[src/rtl/video_timing_pkg.sv]
// Shared types and elaboration-time helpers for the video timing generator.
package video_timing_pkg;

    typedef struct packed {
        logic hsync;
        logic vsync;
        logic hblank;
        logic vblank;
        logic frame_start;
    } video_flags_t;

    // Flags describing pixel (0,0), which is also the reset state.
    localparam video_flags_t FLAGS_RESET = '{
        hsync: 1'b0, vsync: 1'b0, hblank: 1'b0, vblank: 1'b0, frame_start: 1'b1
    };

    function automatic int timing_total(input int active, input int fp, input int sync, input int bp);
        return active + fp + sync + bp;
    endfunction

    function automatic int cnt_width(input int n);
        return (n <= 1) ? 1 : $clog2(n);
    endfunction

endpackage

[src/rtl/video_ce_gen.sv]
// Pixel clock-enable divider: ce_pix is a single-cycle pulse every CE_DIV clk_sys cycles.
module video_ce_gen
    import video_timing_pkg::*;
#(
    parameter int CE_DIV = 4
) (
    input  logic clk_sys,
    input  logic reset,
    output logic ce_pix
);

    localparam int              DW       = cnt_width(CE_DIV);
    localparam logic [DW-1:0]   DIV_LAST = DW'(CE_DIV - 1);

    logic [DW-1:0] div;

    // NOTE: sequential state uses non-blocking assignments so every register samples pre-edge values.
    always_ff @(posedge clk_sys) begin
        if (reset) begin
            div    <= '0;
            ce_pix <= 1'b0;
        end else begin
            ce_pix <= (div == DIV_LAST);
            div    <= (div == DIV_LAST) ? '0 : div + 1'b1;
        end
    end

endmodule

[src/rtl/video_timing_gen.sv]
// Raster timing source: pixel enable, sync/blank pulses and coordinates for video_mixer.
// Outputs are registered from the next counter values, so they describe the pixel being presented.
module video_timing_gen
    import video_timing_pkg::*;
#(
    parameter int  CE_DIV     = 4,
    parameter int  H_ACTIVE   = 640,
    parameter int  H_FP       = 16,
    parameter int  H_SYNC     = 64,
    parameter int  H_BP       = 48,
    parameter int  V_ACTIVE   = 240,
    parameter int  V_FP       = 3,
    parameter int  V_SYNC     = 3,
    parameter int  V_BP       = 16,
    parameter int  V_EXTRA    = 50,
    localparam int H_TOTAL    = timing_total(H_ACTIVE, H_FP, H_SYNC, H_BP),
    localparam int V_TOTAL_60 = timing_total(V_ACTIVE, V_FP, V_SYNC, V_BP),
    localparam int V_TOTAL_50 = V_TOTAL_60 + V_EXTRA,
    localparam int HW         = cnt_width(H_TOTAL),
    localparam int VW         = cnt_width(V_TOTAL_50)
) (
    input  logic          clk_sys,
    input  logic          reset,
    input  logic          mode50,
    output logic          ce_pix,
    output logic          HSync,
    output logic          VSync,
    output logic          HBlank,
    output logic          VBlank,
    output logic [HW-1:0] hcount,
    output logic [VW-1:0] vcount,
    output logic          frame_start
);

    if (CE_DIV < 1 || H_SYNC < 1 || V_SYNC < 1) begin : g_bad_params
        $error("video_timing_gen: CE_DIV must be >= 1 and sync widths must be non-zero");
    end

    localparam logic [HW-1:0] H_LAST    = HW'(H_TOTAL - 1);
    localparam logic [VW-1:0] V_LAST_60 = VW'(V_TOTAL_60 - 1);
    localparam logic [VW-1:0] V_LAST_50 = VW'(V_TOTAL_50 - 1);

    video_ce_gen #(.CE_DIV(CE_DIV)) u_ce_gen (
        .clk_sys (clk_sys),
        .reset   (reset),
        .ce_pix  (ce_pix)
    );

    logic          mode50_l;
    logic [HW-1:0] h_next;
    logic [VW-1:0] v_next;
    logic          v_wrap;
    int            h_pos;
    int            v_pos;
    video_flags_t  flags;
    video_flags_t  flags_next;

    // NOTE: every variable gets a default at the top of always_comb so no path can infer a latch.
    always_comb begin
        h_next     = hcount;
        v_next     = vcount;
        v_wrap     = 1'b0;
        flags_next = flags;
        if (ce_pix) begin
            if (hcount == H_LAST) begin
                h_next = '0;
                if (vcount == (mode50_l ? V_LAST_50 : V_LAST_60)) begin
                    v_next = '0;
                    v_wrap = 1'b1;
                end else begin
                    v_next = vcount + 1'b1;
                end
            end else begin
                h_next = hcount + 1'b1;
            end
        end
        h_pos = int'(h_next);
        v_pos = int'(v_next);
        flags_next.hblank      = (h_pos >= H_ACTIVE);
        flags_next.hsync       = (h_pos >= H_ACTIVE + H_FP) && (h_pos < H_ACTIVE + H_FP + H_SYNC);
        flags_next.vblank      = (v_pos >= V_ACTIVE);
        flags_next.vsync       = (v_pos >= V_ACTIVE + V_FP) && (v_pos < V_ACTIVE + V_FP + V_SYNC);
        flags_next.frame_start = (h_pos == 0) && (v_pos == 0);
    end

    // The frame-length selector only changes on the frame wrap, so a frame never changes length mid-way.
    always_ff @(posedge clk_sys) begin
        if (reset) begin
            hcount   <= '0;
            vcount   <= '0;
            mode50_l <= 1'b0;
            flags    <= FLAGS_RESET;
        end else if (ce_pix) begin
            hcount <= h_next;
            vcount <= v_next;
            flags  <= flags_next;
            if (v_wrap) begin
                mode50_l <= mode50;
            end
        end
    end

    assign HSync       = flags.hsync;
    assign VSync       = flags.vsync;
    assign HBlank      = flags.hblank;
    assign VBlank      = flags.vblank;
    assign frame_start = flags.frame_start;

endmodule

[config.mk]
export PLATFORM = ihp-sg13g2
export DESIGN_NAME = video_timing_gen
export DESIGN_NICKNAME = d
export VERILOG_FILES = /design/src/rtl/video_timing_pkg.sv /design/src/rtl/video_ce_gen.sv /design/src/rtl/video_timing_gen.sv
export SDC_FILE = /design/constraint.sdc
export NUM_CORES = 1
export LEC_CHECK = 0
export ABC_AREA = 1
export BUFFER_PORTS_ARGS = -buffer_cell sg13g2_buf_1
export CAP_MARGIN = 20
export CORE_AREA = 20 20 93 96
export DETAILED_ROUTE_END_ITERATION = 6
export DIE_AREA = 0 0 113 116
export PLACE_DENSITY = 0.8
export SKIP_LAST_GASP = 1
export SLEW_MARGIN = 20
export SYNTH_ARGS = -nofsm -noshare
export SYNTH_HDL_FRONTEND = slang
export SYNTH_SLANG_ARGS = --single-unit
[constraint.sdc]
create_clock -name clk_sys -period 1.65 [get_ports clk_sys]
set_clock_uncertainty 0.15 [all_clocks]
set_input_delay 0.2475 -clock clk_sys [delete_from_list [all_inputs] [get_ports clk_sys]]
set_output_delay 0.2475 -clock clk_sys [all_outputs]
set_load 0.02 [all_outputs]
==> impl_metrics.xml <==
<?xml version="1.0" encoding="UTF-8"?>
<metrics>
  <group name="worst_hold_path">
    <metric name="worst_hold_path_type" unit="">reg2reg</metric>
    <metric name="hold_path_depth" unit="">1</metric>
    <metric name="worst_hold_startpoint" unit="">u_ce_gen.div[0]</metric>
    <metric name="endpoint_worst_hold" unit="">u_ce_gen.div[0]</metric>
  </group>
  <group name="cells_and_area">
    <metric name="final.fill_count" unit="">281</metric>
    <metric name="drive_above_1_share" unit="%">16.0</metric>
    <metric name="fin_nets" unit="">286</metric>
    <metric name="antenna_cells" unit="">0</metric>
    <metric name="area.growth.synth_to_final" unit="%">20.2</metric>
  </group>
  <group name="power">
    <metric name="max-vdd-ir-drop" unit="V">0.00474</metric>
    <metric name="clock_power_share" unit="%">20.9</metric>
    <metric name="pwr_density_cell" unit="nW/um^2">339</metric>
    <metric name="seq_power_share" unit="%">76.8</metric>
    <metric name="total_switching_power" unit="mW">0.162</metric>
    <metric name="power.static_leakage" unit="nW">116</metric>
    <metric name="share_comb_of_total_power" unit="%">2.3</metric>
    <metric name="power_switching_share" unit="%">13.5</metric>
    <metric name="p_int" unit="mW">1.04</metric>
    <metric name="power.total" unit="mW">1.20</metric>
  </group>
  <group name="logic_synthesis">
    <metric name="synthesis.yosys.warnings" unit="">1</metric>
    <metric name="synth_area" unit="um^2">2940</metric>
    <metric name="ys_top_cells_by_count" unit="">sg13g2_nand2_1 (34), sg13g2_nor2_1 (33), sg13g2_dfrbpq_1 (28)</metric>
    <metric name="yosys_most_used_dff" unit="">sg13g2_dfrbpq_1</metric>
    <metric name="syn-instance-count" unit="">208</metric>
    <metric name="most_frequent_cell_after_synthesis" unit="">sg13g2_nand2_1</metric>
    <metric name="ys_ff_latch" unit="">28</metric>
    <metric name="synthDistinctLibCells" unit="">25</metric>
    <metric name="syn_avg_cell_area" unit="um^2">14.1</metric>
    <metric name="share_of_yosys_cell_area_claimed_by_the_top_area_cell_type" unit="%">46.6</metric>
    <metric name="yosysSeqAreaShare" unit="%">46.6</metric>
    <metric name="library_cell_with_the_largest_summed_area_after_synthesis" unit="">sg13g2_dfrbpq_1</metric>
    <metric name="cell_types_with_the_largest_area_share_after_synthesis" unit="">sg13g2_dfrbpq_1 (47%), sg13g2_nand2_1 (8.4%), sg13g2_nor2_1 (8.1%)</metric>
  </group>
  <group name="timing">
    <metric name="fmax" unit="MHz">634</metric>
    <metric name="finalHoldWorstSlack" unit="ns">0.108</metric>
    <metric name="maxSlewHeadroom" unit="%">92.4</metric>
    <metric name="worst_slew_pin_slew" unit="ns">0.191</metric>
    <metric name="final_count_of_hold_timing_violations" unit="">0</metric>
    <metric name="fin_max_slew_vios" unit="">0</metric>
    <metric name="timing.final.crit_period" unit="ns">1.58</metric>
    <metric name="fanout_violations" unit="">0</metric>
    <metric name="setup_total_negative_slack" unit="ns">0</metric>
    <metric name="post-route-period-util" unit="%">95.7</metric>
    <metric name="postLayoutSetupSlackWorst" unit="ns">0.0715</metric>
    <metric name="setup_viol" unit="">0</metric>
  </group>
  <group name="critical_path">
    <metric name="sort_of_element_at_the_end_of_the_critical_path" unit="">register</metric>
    <metric name="critPathTopFamily" unit="">simple AND/OR/NAND/NOR gates</metric>
    <metric name="worst_path_max_delay_cell" unit="">sg13g2_dfrbpq_1</metric>
    <metric name="timing.rr.start" unit="">hcount[7]</metric>
    <metric name="worst-path-buf-inv" unit="">0</metric>
    <metric name="timing.critical_path.required" unit="ns">1.58</metric>
    <metric name="critical_path.reg2reg.endpoint" unit="">VSync</metric>
    <metric name="rrSetupSlack" unit="ns">0.07</metric>
    <metric name="crit_start" unit="">hcount[7]</metric>
    <metric name="criticalPathCategory" unit="">reg2reg</metric>
    <metric name="crit_chain" unit="">nand3_1, nor2_2, nand2_2, nor2_2, nand2_2, nand2_2, nor2_2, nor2_1, nor2_1, nor2_2, nand2_2, a21oi_2</metric>
    <metric name="timing.critical_path.fanout_max" unit="">7</metric>
    <metric name="timing.critical_path.slowest_cell_delay" unit="ns">0.22</metric>
    <metric name="critical_path_launch_point_type" unit="">register</metric>
    <metric name="arrival" unit="ns">1.51</metric>
    <metric name="r2r_cells" unit="">12</metric>
  </group>
  <group name="clock_tree">
    <metric name="cts_root_buffer" unit="">sg13g2_buf_4</metric>
    <metric name="tritoncts" unit="">done</metric>
    <metric name="tritoncts.num_buffers" unit="">5</metric>
    <metric name="clock_tree.htree_level_count" unit="">2</metric>
    <metric name="cts.clk_slew.worst_paths" unit="ns">0.05</metric>
    <metric name="insertion_delay" unit="ns">0.20</metric>
    <metric name="cts_max_path_buffers" unit="">2</metric>
    <metric name="clock_sinks" unit="">28</metric>
    <metric name="postCtsHoldBufs" unit="">0</metric>
  </group>
  <group name="global_route">
    <metric name="gr-usage-all-layers" unit="%">5.80</metric>
    <metric name="global_route_wire_length_before_repair" unit="um">8420</metric>
    <metric name="grt_max_degree" unit="">9</metric>
    <metric name="number_of_global_route_vias_before_repair" unit="">1421</metric>
    <metric name="grt_overflow_total" unit="">0</metric>
    <metric name="antenna_violations_before_repair" unit="">0</metric>
  </group>
  <group name="routing">
    <metric name="num_vias" unit="">1456</metric>
    <metric name="vias_per_cell" unit="">5.18</metric>
    <metric name="drt_pass1_iterations" unit="">4</metric>
    <metric name="postRouteAntennaNets" unit="">0</metric>
    <metric name="routed_wl" unit="um">5440</metric>
    <metric name="drtIter0Drc" unit="">45</metric>
    <metric name="drc" unit="">0</metric>
    <metric name="routedWlPerCell" unit="um">19.4</metric>
  </group>
  <group name="die">
    <metric name="tapCellCount" unit="">0</metric>
    <metric name="dieHeight" unit="um">116</metric>
    <metric name="rows" unit="">19</metric>
    <metric name="start_util" unit="%">56.5</metric>
    <metric name="die_w" unit="um">113</metric>
    <metric name="core" unit="um^2">5210</metric>
    <metric name="floorplan.die_area" unit="um^2">13100</metric>
    <metric name="io_pins" unit="">28</metric>
  </group>
  <group name="outcome">
    <metric name="run_status" unit="">complete, no violations</metric>
  </group>
  <group name="place">
    <metric name="dp_hpwl" unit="um">4420</metric>
    <metric name="placement.setup.worst_slack" unit="ns">0.0633</metric>
    <metric name="gp_congestion" unit="">0.483</metric>
    <metric name="port_buffers" unit="">27</metric>
  </group>
  <group name="job">
    <metric name="max_cap_viol_count" unit="">0</metric>
  </group>
</metrics>
-- repair_timing --
| action | in CTS | in global routing |
|---|---|---|
| setup buffers | 0 | 6 |
| resized for setup | 0 | 6 |
| setup endpoints to repair | 0 | 4 |
-- how the worst max path moves through the flow --
| stage | endpoint | slack, ns | cells after the start |
|---|---|---|---|
| after floorplan | VSync | 0.17 | 12 |
| after global placement | VSync | 0.08 | 12 |
| after global routing | VSync | -0.03 | 13 |
| after CTS | VSync | 0.04 | 12 |
| after detailed placement | VSync | 0.06 | 12 |
| final | VSync | 0.07 | 12 |
-- power groups by stage --
stage	Combinational [mW]	Clock [mW]	Sequential, mW
after floorplan	0.0174	0	0.935
after global placement	0.0267	0	0.934
after detailed placement	0.0269	0	0.934
after CTS	0.0270	0.258	0.920
after global routing	0.0327	0.282	0.920
final	0.0277	0.250	0.921
-- metal layers --
layer | vias to the layer above | track usage, % | wire length (um)
Metal5 | - | 0 | 6
Metal4 | 2 | 0 | 151
Metal3 | 26 | 8.72 | 2330
Metal2 | 630 | 15.2 | 2950
Metal1 | 798 | - | -
-- layout make-up --
| type | instances | area, um^2 | area share [%] |
|---|---|---|---|
| clock buffers | 5 | 72.6 | 2.05 |
| inverters | 22 | 123 | 3.49 |
| multi-input cells | 154 | 1430 | 40.4 |
| flip-flops and latches | 28 | 1380 | 39.0 |
| tie cells | 28 | 203 | 5.75 |
| repair buffers | 44 | 328 | 9.29 |
-- sequential cells by signal, summed over array words and instances, names as in the netlist --
signal           flops
u_ce_gen.ce_pix      1
HSync                1
vcount               9
mode50_l             1
VSync                1
HBlank               1
VBlank               1
u_ce_gen.div         2
frame_start          1
hcount              10
-- kinds of logic (layout without fill, tap and decap cells) --
group	count (synthesis)	count (layout)	synth area share, %
XOR/XNOR	7	7	3.45
AND/OR/NAND/NOR	131	131	39.5
other	1	28	0.247
flip-flops	28	28	46.6
buffers and inverters	25	71	4.94
AO/OA/AOI/OAI	16	16	5.18
-- per-stage QoR --
stage	cell area (um^2)	utilization, %	instances
floorplan	3140	-	235
global placement	3390	65.2	270
detailed placement	3390	65.2	270
CTS	3470	66.6	275
global route	3530	67.9	281
finish	3530	67.9	281
-- layout by cell type (no fill, tap or decap), types with 2 or more instances in the layout --
master,Yosys,final
sg13g2_buf_1,3,42
sg13g2_nand2_1,34,34
sg13g2_nor2_1,33,32
sg13g2_tiehi,1,28
sg13g2_dfrbpq_1,28,24
sg13g2_inv_1,20,20
sg13g2_nor2_2,11,12
sg13g2_nand2_2,11,11
sg13g2_nand3_1,10,10
sg13g2_nor3_1,9,8
sg13g2_a21oi_1,8,8
sg13g2_o21ai_1,6,6
sg13g2_xnor2_1,6,6
sg13g2_buf_4,0,6
sg13g2_nor3_2,4,5
sg13g2_nand2b_1,5,5
sg13g2_nand4_1,4,4
sg13g2_dfrbpq_2,0,4
sg13g2_and2_1,3,3
sg13g2_inv_2,2,2
sg13g2_nor2b_2,2,2
sg13g2_nand3b_1,2,2
sg13g2_nor2b_1,2,2
(Power assumes the default switching activity.)
